<file path="config.mk">
export PLATFORM = asap7
export DESIGN_NAME = multi_channel_scoreboard_flat
export DESIGN_NICKNAME = d
export VERILOG_FILES = /design/src/rtl/multi_channel_scoreboard_if.sv /design/src/rtl/multi_channel_scoreboard.sv /design/src/flat_wrapper.sv
export SDC_FILE = /design/constraint.sdc
export NUM_CORES = 1
export LEC_CHECK = 0
export BUFFER_PORTS_ARGS = -buffer_cell BUFx2_ASAP7_75t_R
export CORE_MARGIN = 2
export CORE_UTILIZATION = 30
export CORNER = BC
export CTS_CLUSTER_SIZE = 30
export DETAILED_ROUTE_END_ITERATION = 10
export GPL_ROUTABILITY_DRIVEN = 0
export PLACE_DENSITY = 0.58
export SYNTH_ARGS = -nofsm -noshare
export SYNTH_HDL_FRONTEND = slang
export SYNTH_SLANG_ARGS = --single-unit
</file>
<file path="constraint.sdc">
# times in ps, capacitances in fF
create_clock -name clk -period 330 [get_ports clk]
set_clock_uncertainty 20 [all_clocks]
set_input_delay 49.5 -clock clk [delete_from_list [all_inputs] [get_ports clk]]
set_output_delay 49.5 -clock clk [all_outputs]
set_load 1 [all_outputs]
</file>
<file path="src/rtl/multi_channel_scoreboard_if.sv">
`default_nettype none
// ---------------------------------------------------------------------------
// Module   : multi_channel_scoreboard_if
// Brief    : Observation bus between a shared multi-channel FIFO harness and
//            its scoreboard: the FIFO push/pop/select/data signals plus the
//            per-channel arm requests and the scoreboard status outputs.
// Revision : 1.0 - initial release
// ---------------------------------------------------------------------------
interface multi_channel_scoreboard_if #(
   parameter int WIDTH     = 8,
   parameter int NUM_FIFOS = 2,
   parameter int SEL_WIDTH = (NUM_FIFOS > 1) ? $clog2(NUM_FIFOS) : 1
);
   // Harness-side signals observed by the scoreboard
   logic [NUM_FIFOS-1:0] start;
   logic                 push;
   logic                 pop;
   logic [SEL_WIDTH-1:0] push_sel;
   logic [SEL_WIDTH-1:0] pop_sel;
   logic [WIDTH-1:0]     data_in;
   logic [WIDTH-1:0]     data_out;

   // Scoreboard status
   logic                 prop_signal;
   logic [NUM_FIFOS-1:0] fail;
   logic [NUM_FIFOS-1:0] done;
   logic                 proto_err;

   modport master (
      output start, push, pop, push_sel, pop_sel, data_in, data_out,
      input  prop_signal, fail, done, proto_err
   );

   modport slave (
      input  start, push, pop, push_sel, pop_sel, data_in, data_out,
      output prop_signal, fail, done, proto_err
   );
endinterface
`default_nettype wire

</file>
<file path="src/rtl/multi_channel_scoreboard.sv">
`default_nettype none
// ---------------------------------------------------------------------------
// Module   : multi_channel_scoreboard
// Brief    : Tracks one marked word per logical channel of a shared FIFO and
//            checks that it leaves the FIFO in order with the captured value.
//            Per channel: occupancy counter, IDLE/WAIT/TRACK/DONE tracker,
//            entries-ahead counter and captured word. Aggregates a sticky
//            protocol-error flag and a "no channel failed" property output.
// Revision : 1.0 - initial release
// ---------------------------------------------------------------------------
module multi_channel_scoreboard #(
   parameter int WIDTH     = 8,
   parameter int DEPTH     = 4,
   parameter int NUM_FIFOS = 2,
   parameter int REARM     = 0,
   parameter int SEL_WIDTH = (NUM_FIFOS > 1) ? $clog2(NUM_FIFOS) : 1,
   parameter int CNT_WIDTH = $clog2(DEPTH + 1)
) (
   input  logic                        clk,
   input  logic                        rst,
   multi_channel_scoreboard_if.slave   bus
);

   typedef enum logic [1:0] {
      ST_IDLE  = 2'd0,
      ST_WAIT  = 2'd1,
      ST_TRACK = 2'd2,
      ST_DONE  = 2'd3
   } state_t;

   localparam logic [CNT_WIDTH-1:0] C_DEPTH = CNT_WIDTH'(DEPTH);
   localparam logic [CNT_WIDTH-1:0] C_ONE   = CNT_WIDTH'(1);
   localparam logic [CNT_WIDTH-1:0] C_ZERO  = '0;

   logic [NUM_FIFOS-1:0] perr_vec;
   logic [NUM_FIFOS-1:0] fail_vec;
   logic [NUM_FIFOS-1:0] done_vec;
   logic                 proto_err_q;
   logic                 proto_err_d;

   for (genvar c = 0; c < NUM_FIFOS; c++) begin : g_chan
      logic                 push_c;
      logic                 pop_c;
      logic                 perr_c;
      logic                 capture;
      logic [CNT_WIDTH-1:0] occ_q, occ_d;
      logic [CNT_WIDTH-1:0] cnt_q, cnt_d;
      logic [WIDTH-1:0]     cap_q, cap_d;
      logic                 fail_q, fail_d;
      state_t               state_q, state_d;

      assign push_c = bus.push && (bus.pop_sel == bus.pop_sel) && (bus.push_sel == SEL_WIDTH'(c));
      assign pop_c  = bus.pop  && (bus.pop_sel  == SEL_WIDTH'(c));

      // Occupancy tracking; illegal pops/pushes flag an error and leave occ alone
      always_comb begin
         occ_d  = occ_q;
         perr_c = 1'b0;
         if (pop_c && (occ_q == C_ZERO)) begin
            perr_c = 1'b1;
         end else if (push_c && !pop_c && (occ_q == C_DEPTH)) begin
            perr_c = 1'b1;
         end else if (push_c && !pop_c) begin
            occ_d = occ_q + C_ONE;
         end else if (pop_c && !push_c) begin
            occ_d = occ_q - C_ONE;
         end
      end

      // Tracker next state: arm, capture the marked word, count down, compare
      always_comb begin
         state_d = state_q;
         cnt_d   = cnt_q;
         cap_d   = cap_q;
         fail_d  = fail_q;
         capture = 1'b0;
         case (state_q)
            ST_IDLE: begin
               if (bus.start[c]) begin
                  if (push_c) begin
                     capture = 1'b1;
                  end else begin
                     state_d = ST_WAIT;
                  end
               end
            end
            ST_WAIT: begin
               if (push_c) begin
                  capture = 1'b1;
               end
            end
            ST_TRACK: begin
               if (pop_c) begin
                  if (cnt_q != C_ZERO) begin
                     cnt_d = cnt_q - C_ONE;
                  end else begin
                     if (bus.data_out != cap_q) begin
                        fail_d = 1'b1;
                     end
                     state_d = ST_DONE;
                  end
               end
            end
            ST_DONE: begin
               if (REARM != 0) begin
                  state_d = ST_IDLE;
               end
            end
            default: state_d = ST_IDLE;
         endcase
         // A pop in the capture cycle removes an older entry, so it shortens
         // the distance; a pop on an empty channel is an error and is ignored.
         if (capture) begin
            cap_d   = bus.data_in;
            cnt_d   = (pop_c && (occ_q != C_ZERO)) ? (occ_q - C_ONE) : occ_q;
            state_d = ST_TRACK;
         end
      end

      // Per-channel state registers
      always_ff @(posedge clk or posedge rst) begin
         if (rst) begin
            occ_q   <= C_ZERO;
            cnt_q   <= C_ZERO;
            cap_q   <= '0;
            fail_q  <= 1'b0;
            state_q <= ST_IDLE;
         end else begin
            occ_q   <= occ_d;
            cnt_q   <= cnt_d;
            cap_q   <= cap_d;
            fail_q  <= fail_d;
            state_q <= state_d;
         end
      end

      assign perr_vec[c] = perr_c;
      assign fail_vec[c] = fail_q;
      assign done_vec[c] = (state_q == ST_DONE);
   end

   // Sticky protocol error across all channels
   always_comb begin
      proto_err_d = proto_err_q | (|perr_vec);
   end

   // Protocol error register
   always_ff @(posedge clk or posedge rst) begin
      if (rst) begin
         proto_err_q <= 1'b0;
      end else begin
         proto_err_q <= proto_err_d;
      end
   end

   assign bus.fail        = fail_vec;
   assign bus.done        = done_vec;
   assign bus.proto_err   = proto_err_q;
   assign bus.prop_signal = ~|fail_vec;

endmodule
`default_nettype wire

</file>
<file path="src/flat_wrapper.sv">
// flat-port wrapper written by rule: the top's interface ports become plain ports
module multi_channel_scoreboard_flat 
#(
   parameter int WIDTH     = 8,
   parameter int DEPTH     = 4,
   parameter int NUM_FIFOS = 2,
   parameter int REARM     = 0,
   parameter int SEL_WIDTH = (NUM_FIFOS > 1) ? $clog2(NUM_FIFOS) : 1,
   parameter int CNT_WIDTH = $clog2(DEPTH + 1)
)
  (clk, rst, bus_start, bus_push, bus_pop, bus_push_sel, bus_pop_sel, bus_data_in, bus_data_out, bus_prop_signal, bus_fail, bus_done, bus_proto_err);
  multi_channel_scoreboard_if #(.WIDTH(WIDTH), .NUM_FIFOS(NUM_FIFOS), .SEL_WIDTH(SEL_WIDTH)) bus_i ();
  input  logic clk;
  input  logic rst;
  input wire logic [$bits(bus_i.start)-1:0] bus_start;
  input wire logic [$bits(bus_i.push)-1:0] bus_push;
  input wire logic [$bits(bus_i.pop)-1:0] bus_pop;
  input wire logic [$bits(bus_i.push_sel)-1:0] bus_push_sel;
  input wire logic [$bits(bus_i.pop_sel)-1:0] bus_pop_sel;
  input wire logic [$bits(bus_i.data_in)-1:0] bus_data_in;
  input wire logic [$bits(bus_i.data_out)-1:0] bus_data_out;
  output wire logic [$bits(bus_i.prop_signal)-1:0] bus_prop_signal;
  output wire logic [$bits(bus_i.fail)-1:0] bus_fail;
  output wire logic [$bits(bus_i.done)-1:0] bus_done;
  output wire logic [$bits(bus_i.proto_err)-1:0] bus_proto_err;
  assign bus_i.start = bus_start;
  assign bus_i.push = bus_push;
  assign bus_i.pop = bus_pop;
  assign bus_i.push_sel = bus_push_sel;
  assign bus_i.pop_sel = bus_pop_sel;
  assign bus_i.data_in = bus_data_in;
  assign bus_i.data_out = bus_data_out;
  assign bus_prop_signal = bus_i.prop_signal;
  assign bus_fail = bus_i.fail;
  assign bus_done = bus_i.done;
  assign bus_proto_err = bus_i.proto_err;
  multi_channel_scoreboard #(.WIDTH(WIDTH), .DEPTH(DEPTH), .NUM_FIFOS(NUM_FIFOS), .REARM(REARM), .SEL_WIDTH(SEL_WIDTH), .CNT_WIDTH(CNT_WIDTH)) u_core (.clk(clk), .rst(rst), .bus(bus_i));
endmodule
</file>
==> results.json, run 1 <==
{
  "drv_cap": 0,
  "slew_headroom_pct": 55.5,
  "die_y_um": 14.3,
  "ys_seq_area_share_pct": 42.0,
  "grt_pass1_wl_um": 942,
  "num_vias": 2054,
  "post-dp-hpwl_um": 456,
  "critPathMaxFanout": 21,
  "rsz0062_at_grt": "no",
  "portBuffers": 29,
  "final_hold_viol_count": 0,
  "route.detailed.drc": 0,
  "yosys_warnings": 1,
  "synth_flop_cell": "DFFASRHQNx1",
  "cts_made_buffers": 5,
  "p_leak_nw": 20.1,
  "drv_slew": 0,
  "synth-xor-area-share_pct": 10.7,
  "die_w_um": 14.3,
  "initial_core_util_pct": 31.0,
  "crit_end": "u_core.g_chan[0].cnt_q[0]$_DFFE_PP0P_",
  "min_period_ps": 229,
  "reg2reg_slack_ps": 101,
  "drtAntennaViolNets": 0,
  "cts_tree": "built",
  "hold_buffers": 0,
  "synth_area_um2": 31.6,
  "drive_above_1_share_pct": 37.1,
  "grtUsageTotal_pct": 3.52,
  "coreArea_um2": 102,
  "crit-reg2reg-launch": "u_core.g_chan[0].state_q[1]$_DFFE_PP0P_",
  "rows": 37,
  "cp.required_ps": 339,
  "overflow": 0,
  "hold_start": "bus_data_in[1]",
  "synthAdderAreaFrac_pct": 0,
  "viasPerCell": 5.89,
  "setup_viol": 0,
  "synth_cells": 216,
  "worstSetupPathType": "reg -> reg",
  "slowest_stage": "DFFASRHQNx1",
  "setup_ws_ps": 101,
  "fmax_mhz": 4360,
  "io_pins": 30,
  "fin_setup_tns_ps": 0,
  "cts_resized": 0,
  "cp-startpoint": "u_core.g_chan[0].state_q[1]$_DFFE_PP0P_",
  "synth_compound_area_share_pct": 20.6,
  "n_antenna_cell": 0,
  "grt_pass1_vias": 1938,
  "critPathLaunchType": "flip-flop",
  "cp.arrival_ps": 239,
  "worst_pin_slew_ps": 142,
  "hp-class": "in -> reg",
  "avgSynthCellArea_um2": 0.146,
  "clock_latency_ps": 40,
  "grt_max_degree": 24,
  "dieArea_um2": 204,
  "area_delta_synth_final_pct": 17.2,
  "wire_per_inst_um": 1.65,
  "cp_slowest_stage_delay_ps": 64,
  "drtIter0Drc": 36,
  "status": "finished clean",
  "clk_pin_slew_ps": 27,
  "worstRegToRegCells": 4,
  "wl_um": 576,
  "htree_levels": 2,
  "dr.pass1.iters": 3,
  "cts-root-buf": "BUFx2",
  "synthSimpleGateAreaFrac_pct": 19.6,
  "r2r-end": "u_core.g_chan[0].cnt_q[0]$_DFFE_PP0P_",
  "critPathCaptureType": "flip-flop",
  "synth_comb_area_leader": "compound AO/OA/AOI/OAI gates",
  "fin_nets": 298,
  "peakVddDrop_uv": 3430,
  "place_worst_setup_slack_ps": 94.7,
  "async_reset_ff_share_pct": 100,
  "path_cells": "AND3x1, OAI21x1, INVx1, OA21x2",
  "cts_buffer_depth": 2,
  "synth.distinct_cells": 34,
  "ys_ff_latch": 35,
  "cts_setup_buffers": 0,
  "cts_sinks": 35,
  "post-route-period-util_pct": 69.5,
  "powerDensity_nw_per_um2": 15900
}
critical path, delay by kind of cell, from the launching register on:
| family | cells | cell delay [ps] |
|---|---|---|
| AOI/OAI and AO/OA | 2 | 70 |
| buffers and inverters | 1 | 30 |
| DFF | 1 | 64 |
| and+or+nand+nor | 1 | 32 |
area by class of cell:
| cell class | count | area, um^2 |
|---|---|---|
| tie cells | 35 | 1.53 |
| fillers | 530 | 64.9 |
| multi-input cells | 146 | 16.1 |
| clock buffers | 7 | 0.773 |
| repair buffers | 31 | 2.27 |
| clock inverters | 1 | 0.0729 |
| flip-flops and latches | 35 | 13.3 |
| well taps | 74 | 2.16 |
| inverters | 20 | 0.875 |
how the worst min path moves through the flow:
| stage | to | slack [ps] | cells past startpoint |
|---|---|---|---|
| after detailed placement | u_core.g_chan[0].fail_q$_DFFE_PP0P_ | 21 | 1 |
| after floorplan | u_core.g_chan[0].fail_q$_DFFE_PP0P_ | 18 | 1 |
| after global placement | u_core.g_chan[0].fail_q$_DFFE_PP0P_ | 20 | 1 |
| after CTS | u_core.g_chan[0].cap_q[7]$_DFFE_PP0P_ | 1 | 2 |
| final | u_core.g_chan[1].cap_q[1]$_DFFE_PP0P_ | 3 | 2 |
| after global routing | u_core.g_chan[1].cap_q[1]$_DFFE_PP0P_ | 0.1 | 2 |
stage by stage:
step	instance area [um^2]	power [mW]	hold WS, ps	util (%)	instances
3_5_place_dp	36.1	0.482	20.6	35.4	340
6_report	37.0	0.590	2.60	36.3	349
5_1_grt	37.0	0.612	0.135	36.3	349
4_1_cts	37.0	0.594	1.43	36.3	348
3_3_place_gp	36.1	0.480	20.2	35.4	340
2_1_floorplan	33.1	0.459	18.0	-	250
flip-flops by register name, indices dropped and copies added, names as in the netlist:
signal and count:
u_core.bus.proto_err 1, u_core.g_chan.cap_q 16, u_core.g_chan.cnt_q 6, u_core.g_chan.fail_q 2
u_core.g_chan.occ_q 6, u_core.g_chan.state_q 4
where the power goes:
| part | switching, mW | leakage [nW] | internal (mW) |
|---|---|---|---|
| registers | 0.0689 | 4.30 | 0.206 |
| logic | 0.0784 | 15.2 | 0.123 |
| clock network | 0.0575 | 0.647 | 0.0561 |
| total | 0.205 | 20.1 | 0.385 |
cells by family (layout without fill, tap and decap cells):
group,after synthesis,after routing
DFF,35,35
AOI/OAI and AO/OA,61,61
and+or+nand+nor,64,64
other,1,35
buffers and inverters,34,59
xor gates and xnor gates,21,21
routing by layer:
metal | routed length [um] | track usage (%)
M2 | 218 | 7.11
M5 | 33 | 1.80
M6 | 0 | 0
M4 | 33 | 1.10
M3 | 290 | 7.15
M7 | 0 | 0
cells in the mapped netlist (all sizes together) (2+ instances only):
cell type / instances / share of area (%)
INV: 20 / 2.8
NOR2: 7 / 1.9
AND5: 2 / 0.74
OA211: 8 / 3.0
OAI21: 4 / 1.5
AND2: 9 / 2.9
AND4: 7 / 2.4
OR3: 3 / 0.83
AOI21: 10 / 3.7
NAND2: 20 / 5.5
BUF: 14 / 4.2
OR4: 3 / 0.97
XNOR2: 13 / 6.6
XOR2: 8 / 4.1
DFFASRHQN: 35 / 42
NAND3: 2 / 1.0
OR2: 2 / 0.65
OA21: 20 / 6.5
AO21: 16 / 4.5
OR5: 2 / 0.74
AND3: 7 / 1.9
placed cells by master, fill, tap and decap left out, drive strengths merged:
cell type	instances
BUF	38
DFFASRHQN	35
TIEHI	35
INV	21
NAND2	20
OA21	20
AO21	16
XNOR2	13
AOI21	10
AND2	9
OA211	8
XOR2	8
AND3	7
NOR2	7
AND4	7
OAI21	4
OR4	3
OR3	3
NAND3	2
AND5	2
OR5	2
OR2	2
OAI22	1
AOI221	1
AO221	1
Power figures use the tool's default switching activity.
==> run 2, diff against run 1 <==
ABC_AREA = 1   (was unset)
PLACE_DENSITY = 0.59   (was 0.58)
clock period = 200 ps   (was 330 ps; I/O delays follow)
==> run 2 against run 1 <==
Compared with the run above:
- hold slack got worse by 2.2 ps
- synthesized area increased by 11%
- cell count increased by 21%
- critical endpoint is now u_core.g_chan[1].cap_q[7]$_DFFE_PP0P_
- largest cell class unchanged
- highest routed layer unchanged
==> results.json, run 2 <==
{
  "status": "finished clean",
  "die_y_um": 14.8,
  "wl_m3_um": 275,
  "min_period_ps": 190,
  "power.total_mw": 1.09,
  "final_common_cell": "BUFx2",
  "num_vias": 2274,
  "overflow": 0,
  "drv_cap": 0,
  "path_common_cell": "NOR2x1",
  "wl_um": 598,
  "critPathCaptureType": "flip-flop",
  "critPathTopFamily": "flip-flops",
  "coreArea_um2": 113,
  "synth-xor-area-share_pct": 10.6,
  "clock_latency_ps": 42,
  "hp-class": "in -> async",
  "yosysMostFrequentCell": "NOR2x1",
  "drv_slew": 0,
  "initial_core_util_pct": 31.1,
  "powerDensity_nw_per_um2": 25000,
  "synthAdderAreaFrac_pct": 0,
  "synth.distinct_cells": 29,
  "viasPerCell": 5.40,
  "synthSimpleGateAreaFrac_pct": 28.5,
  "cts-root-buf": "BUFx4",
  "drtIter0Drc": 79,
  "synth_cells": 253,
  "cp.arrival_ps": 199,
  "io_pins": 30,
  "yosys-top-cells-count": "46 x NOR2x1, 35 x DFFASRHQNx1, 27 x NAND2x1",
  "cts_setup_buffers": 0,
  "peakVddDrop_uv": 6220,
  "slowest_stage": "DFFASRHQNx1",
  "fin_setup_tns_ps": 0,
  "cts_tree": "built",
  "avgSynthCellArea_um2": 0.139,
  "htree_levels": 2,
  "n_antenna_cell": 0,
  "clk_pin_slew_ps": 17,
  "fillers": 580,
  "setup_viol": 0,
  "area_delta_synth_final_pct": 23.5,
  "worstRegToRegCells": 6,
  "yosysTopAreaCellShare_pct": 37.6,
  "cts_buffer_depth": 2,
  "synth_compound_area_share_pct": 17.2,
  "timing.critical_path.buf_inv": 2,
  "wl_m2_um": 271,
  "swShare_pct": 40.6,
  "synth_comb_area_leader": "simple AND/OR/NAND/NOR gates",
  "top_regs": "u_core.g_chan.cap_q (16), u_core.g_chan.cnt_q (6), u_core.g_chan.occ_q (6)",
  "cts_made_buffers": 5,
  "dieArea_um2": 220,
  "critPathMaxFanout": 9,
  "pwr-share-comb_pct": 47.1,
  "max_flop_register": "u_core.g_chan.cap_q",
  "p_seq_share_pct": 34.5,
  "async_reset_ff_share_pct": 100,
  "cts_sinks": 35,
  "grt_pass1_wl_um": 1010,
  "drtAntennaViolNets": 0,
  "worst_pin_slew_ps": 93.3,
  "yosys_warnings": 1,
  "die_w_um": 14.8,
  "drive_above_1_share_pct": 31.5,
  "portBuffers": 29,
  "critical_path_depth": 6,
  "grt_max_degree": 36,
  "synth_flop_cell": "DFFASRHQNx1",
  "worstSetupPathType": "reg -> reg",
  "rsz0062_at_grt": "no",
  "post-dp-hpwl_um": 479,
  "fmax_mhz": 5270,
  "fin_nets": 366,
  "ys_ff_latch": 35,
  "path_cells": "INVx1, OAI21x1, NOR2x1, BUFx6f, NOR2x1, AO21x1",
  "final_hold_viol_count": 0,
  "cp.required_ps": 209,
  "slew_headroom_pct": 70.9,
  "dr_wl_m4_um": 36,
  "p_clk_share_pct": 18.4,
  "critPathLaunchType": "flip-flop",
  "dp_cells": 394,
  "synth_area_um2": 35.2,
  "ys_seq_area_share_pct": 37.6,
  "p_leak_nw": 24.1,
  "synth_area_leaders": "DFFASRHQNx1 38%, NOR2x1 11%, NAND2x1 6.7%",
  "grt_pass1_vias": 2177,
  "post-route-period-util_pct": 94.8,
  "rows": 39,
  "p_int_mw": 0.647,
  "layout_common_cells": "48 x BUFx2, 46 x NOR2x1, 35 x DFFASRHQNx1, 35 x TIEHIx1, 27 x NAND2x1",
  "route.detailed.drc": 0,
  "largest_reg_flops": 16,
  "cp_slowest_stage_delay_ps": 49,
  "grtUsageTotal_pct": 3.41,
  "wire_per_inst_um": 1.42,
  "multi_input_area_um2": 19.8,
  "register_area_um2": 13.3,
  "switchingPower_mw": 0.442,
  "stdcell_count": 421,
  "yosysTopAreaCell": "DFFASRHQNx1",
  "dr.pass1.iters": 2
}
==> run 2: cell types whose count changed after synthesis, sizes merged, moves of 5 or more <==
| cell | before | now |
|---|---|---|
| OA211 | 8 | 1 |
| AO21 | 16 | 25 |
| OAI21 | 4 | 17 |
| NAND2 | 20 | 33 |
| OA21 | 20 | 3 |
| INV | 20 | 28 |
| NOR2 | 7 | 49 |
| BUF | 14 | 8 |
| NAND3 | 2 | 7 |
| AND4 | 7 | 1 |
| AND3 | 7 | 2 |
==> run 2: repair_timing <==
item	in CTS	in global routing
hold buffers	19	0
gates resized for setup	0	1
setup endpoints to repair	0	1
endpoints found under the hold margin	53	0
==> run 2: final timing paths <==
| kind | slack, ps | start | endpoint |
|---|---|---|---|
| max | 10 | u_core.g_chan[1].state_q[0]$_DFFE_PP0P_ | u_core.g_chan[1].cap_q[7]$_DFFE_PP0P_ |
| min | 0.4 | rst | u_core.g_chan[1].occ_q[1]$_DFFE_PP0P_ |
| max reg2reg | 10 | u_core.g_chan[1].state_q[0]$_DFFE_PP0P_ | u_core.g_chan[1].cap_q[7]$_DFFE_PP0P_ |
| min reg2reg | 20 | u_core.g_chan[1].fail_q$_DFFE_PP0P_ | u_core.g_chan[1].fail_q$_DFFE_PP0P_ |
| max in group asynchronous | 131 | rst | u_core.g_chan[0].fail_q$_DFFE_PP0P_ |
| min in group clk | 4 | bus_data_in[6] | u_core.g_chan[1].cap_q[6]$_DFFE_PP0P_ |
==> run 2: power groups by stage <==
stage | registers (mW) | clock network, mW | logic (mW)
after floorplan | 0.381 | 0 | 0.444
after global placement | 0.382 | 0 | 0.507
after detailed placement | 0.382 | 0 | 0.509
after CTS | 0.376 | 0.207 | 0.518
after global routing | 0.381 | 0.214 | 0.541
final | 0.376 | 0.201 | 0.513
==> run 2: area by class of cell <==
| type | count | area share, % |
|---|---|---|
| multi-input combinational | 181 | 45.6 |
| sequential | 35 | 30.5 |
| timing repair buffer | 56 | 10.0 |
| tap | 78 | 5.22 |
| tie | 35 | 3.52 |
| inverter | 28 | 3.05 |
| clock buffer | 6 | 1.71 |
| clock inverter | 2 | 0.402 |
==> run 2: routing by layer <==
metal  share of wire, %  up-vias  GRT usage (%)
M5                  2.5        0          0.893
M7                    0        -              0
M2                   45     1253           8.23
M3                   46       70           6.35
M4                  6.0       15           1.15
M1                    -      936              -
M6                    0        0              0
==> run 2: stage by stage <==
stage	setup WS (ps)	util (%)	hold WS [ps]	instance area [um^2]
final	10.4	38.5	0.370	43.5
after detailed placement	11.8	36.4	19.7	41.2
after global placement	13.0	36.4	18.9	41.2
after global routing	1.29	38.5	2.85	43.5
after CTS	9.57	38.5	2.78	43.5
after floorplan	20.0	-	12.9	36.7
==> run 2: cell families after synthesis <==
| group | count (synthesis) |
|---|---|
| AND/OR/NAND/NOR | 101 |
| AO/OA/AOI/OAI | 57 |
| buffers and inverters | 36 |
| flip-flops | 35 |
| XOR/XNOR | 23 |
| other | 1 |
==> run 2: worst register-to-register path, stage by stage (launching register included) <==
cell and delay (ps):
DFFASRHQNx1 49, INVx1 14, OAI21x1 18, NOR2x1 29, BUFx6f 25, NOR2x1 11
AO21x1 12
==> run 3, diff against run 2 <==
CTS_BUF_LIST = BUFx2_ASAP7_75t_R   (was unset)
==> run 3 against run 2 <==
Compared with the run above:
- hold slack better by 1.2 ps
- sequential cell count stayed put
- clock power is 29% lower
- core utilization is 0.28 points lower
- largest power group unchanged
==> results.json, run 3 (synthesized netlist as in run 2, its figures left out) <==
{
  "status": "finished clean",
  "final_hold_viol_count": 0,
  "die_y_um": 14.8,
  "coreArea_um2": 113,
  "drtIter0Drc": 90,
  "io_pins": 30,
  "cp.required_ps": 206,
  "cts_sinks": 35,
  "peakVddDrop_uv": 6190,
  "wire_per_inst_um": 1.42,
  "dieArea_um2": 220,
  "overflow": 0,
  "cts_tree": "built",
  "stdcell_count": 421,
  "swShare_pct": 42.9,
  "fmax_mhz": 5230,
  "setup_viol": 0,
  "num_vias": 2285,
  "p_leak_nw": 23.7,
  "drv_slew": 0,
  "setup_ws_ps": 8.84,
  "clk_pin_slew_ps": 27,
  "area_delta_synth_final_pct": 22.6,
  "die_w_um": 14.8,
  "drive_above_1_share_pct": 31.5,
  "critPathCaptureType": "flip-flop",
  "route.detailed.drc": 0,
  "cts-root-buf": "BUFx2",
  "initial_core_util_pct": 31.1,
  "htree_levels": 2,
  "grt_max_degree": 36,
  "cts_setup_buffers": 0,
  "hp-class": "in -> async",
  "grt_pass1_vias": 2175,
  "fin_nets": 366,
  "worst_pin_slew_ps": 92.8,
  "final_common_cell": "BUFx2",
  "dp_cells": 394,
  "worstSetupPathType": "reg -> reg",
  "clock_latency_ps": 39,
  "critPathMaxFanout": 4,
  "n_antenna_cell": 0,
  "drv_cap": 0,
  "grtUsageTotal_pct": 3.41,
  "cp.arrival_ps": 197,
  "grt_pass1_wl_um": 1010,
  "fillers": 578,
  "post-route-period-util_pct": 95.6,
  "portBuffers": 29,
  "p_clk_share_pct": 13.9,
  "slew_headroom_pct": 71.0,
  "max_flop_register": "u_core.g_chan.cap_q",
  "layout_common_cells": "53 x BUFx2, 46 x NOR2x1, 35 x DFFASRHQNx1, 35 x TIEHIx1, 27 x NAND2x1",
  "worstRegToRegCells": 6,
  "powerDensity_nw_per_um2": 23900,
  "rows": 39,
  "wl_um": 598,
  "min_period_ps": 191,
  "fin_setup_tns_ps": 0,
  "viasPerCell": 5.43,
  "largest_reg_flops": 16,
  "p_seq_share_pct": 36.4,
  "cts_made_buffers": 5,
  "cts_buffer_depth": 2,
  "drtAntennaViolNets": 0,
  "p_int_mw": 0.589,
  "top_regs": "u_core.g_chan.cap_q (16), u_core.g_chan.cnt_q (6), u_core.g_chan.occ_q (6)",
  "switchingPower_mw": 0.442,
  "post-dp-hpwl_um": 479,
  "pwr-share-comb_pct": 49.8,
  "dr.pass1.iters": 2,
  "critPathLaunchType": "flip-flop",
  "rsz0062_at_grt": "no",
  "place_worst_setup_slack_ps": 11.8
}
## run 3: worst max-delay path, stage by stage, from the launching register on
cell,delay (ps)
DFFASRHQNx1,61
NAND2x2,23
INVx1,17
NOR2x1,15
XOR2x2,22
AND2x4,14
NOR2x2,6
## run 3: layer usage
layer,global-route usage (%),vias to the layer above,wire (um)
M1,-,936,-
M2,8.19,1264,272
M3,6.38,68,276
M4,1.15,17,33
M5,0.893,0,15
M6,0,0,0
M7,0,-,0
## run 3: power groups by stage
stage	registers, mW	clock network, mW	logic, mW
after floorplan	0.381	0	0.444
after global placement	0.382	0	0.507
after detailed placement	0.382	0	0.509
after CTS	0.375	0.149	0.518
after global routing	0.380	0.156	0.541
final	0.375	0.143	0.513
## run 3: cell type report
class | instances | area [um^2] | share of cell area [%]
timing repair buffer | 56 | 4.37 | 10.1
clock inverter | 3 | 0.233 | 0.540
sequential | 35 | 13.3 | 30.7
multi-input combinational | 181 | 19.8 | 45.9
tie | 35 | 1.53 | 3.54
tap | 78 | 2.27 | 5.26
clock buffer | 5 | 0.365 | 0.843
inverter | 28 | 1.33 | 3.07
## run 3: repair_timing
action,in CTS,in global routing
hold buffers,19,0
hold endpoints to repair,53,0
gates resized for setup,0,1
setup endpoints to repair,0,1
## run 3: metrics by stage
step | hold WS (ps) | util (%) | total power [mW] | area, um^2
6_report | 1.57 | 38.2 | 1.03 | 43.2
3_5_place_dp | 19.7 | 36.4 | 0.892 | 41.2
2_1_floorplan | 12.9 | - | 0.825 | 36.7
4_1_cts | 3.59 | 38.2 | 1.04 | 43.2
3_3_place_gp | 18.9 | 36.4 | 0.890 | 41.2
5_1_grt | 3.22 | 38.2 | 1.08 | 43.2
## run 3: path summary, 6_finish.rpt
kind / start / to / slack, ps
setup / recovery: u_core.g_chan[1].occ_q[0]$_DFFE_PP0P_ / u_core.g_chan[1].occ_q[1]$_DFFE_PP0P_ / 9
hold / removal: rst / u_core.g_chan[1].occ_q[1]$_DFFE_PP0P_ / 2
setup reg to reg: u_core.g_chan[1].occ_q[0]$_DFFE_PP0P_ / u_core.g_chan[1].occ_q[1]$_DFFE_PP0P_ / 9
hold reg to reg: u_core.g_chan[1].fail_q$_DFFE_PP0P_ / u_core.g_chan[1].fail_q$_DFFE_PP0P_ / 20
max in group asynchronous: rst / u_core.g_chan[1].fail_q$_DFFE_PP0P_ / 129
min in group clk: bus_data_in[6] / u_core.g_chan[1].cap_q[6]$_DFFE_PP0P_ / 5
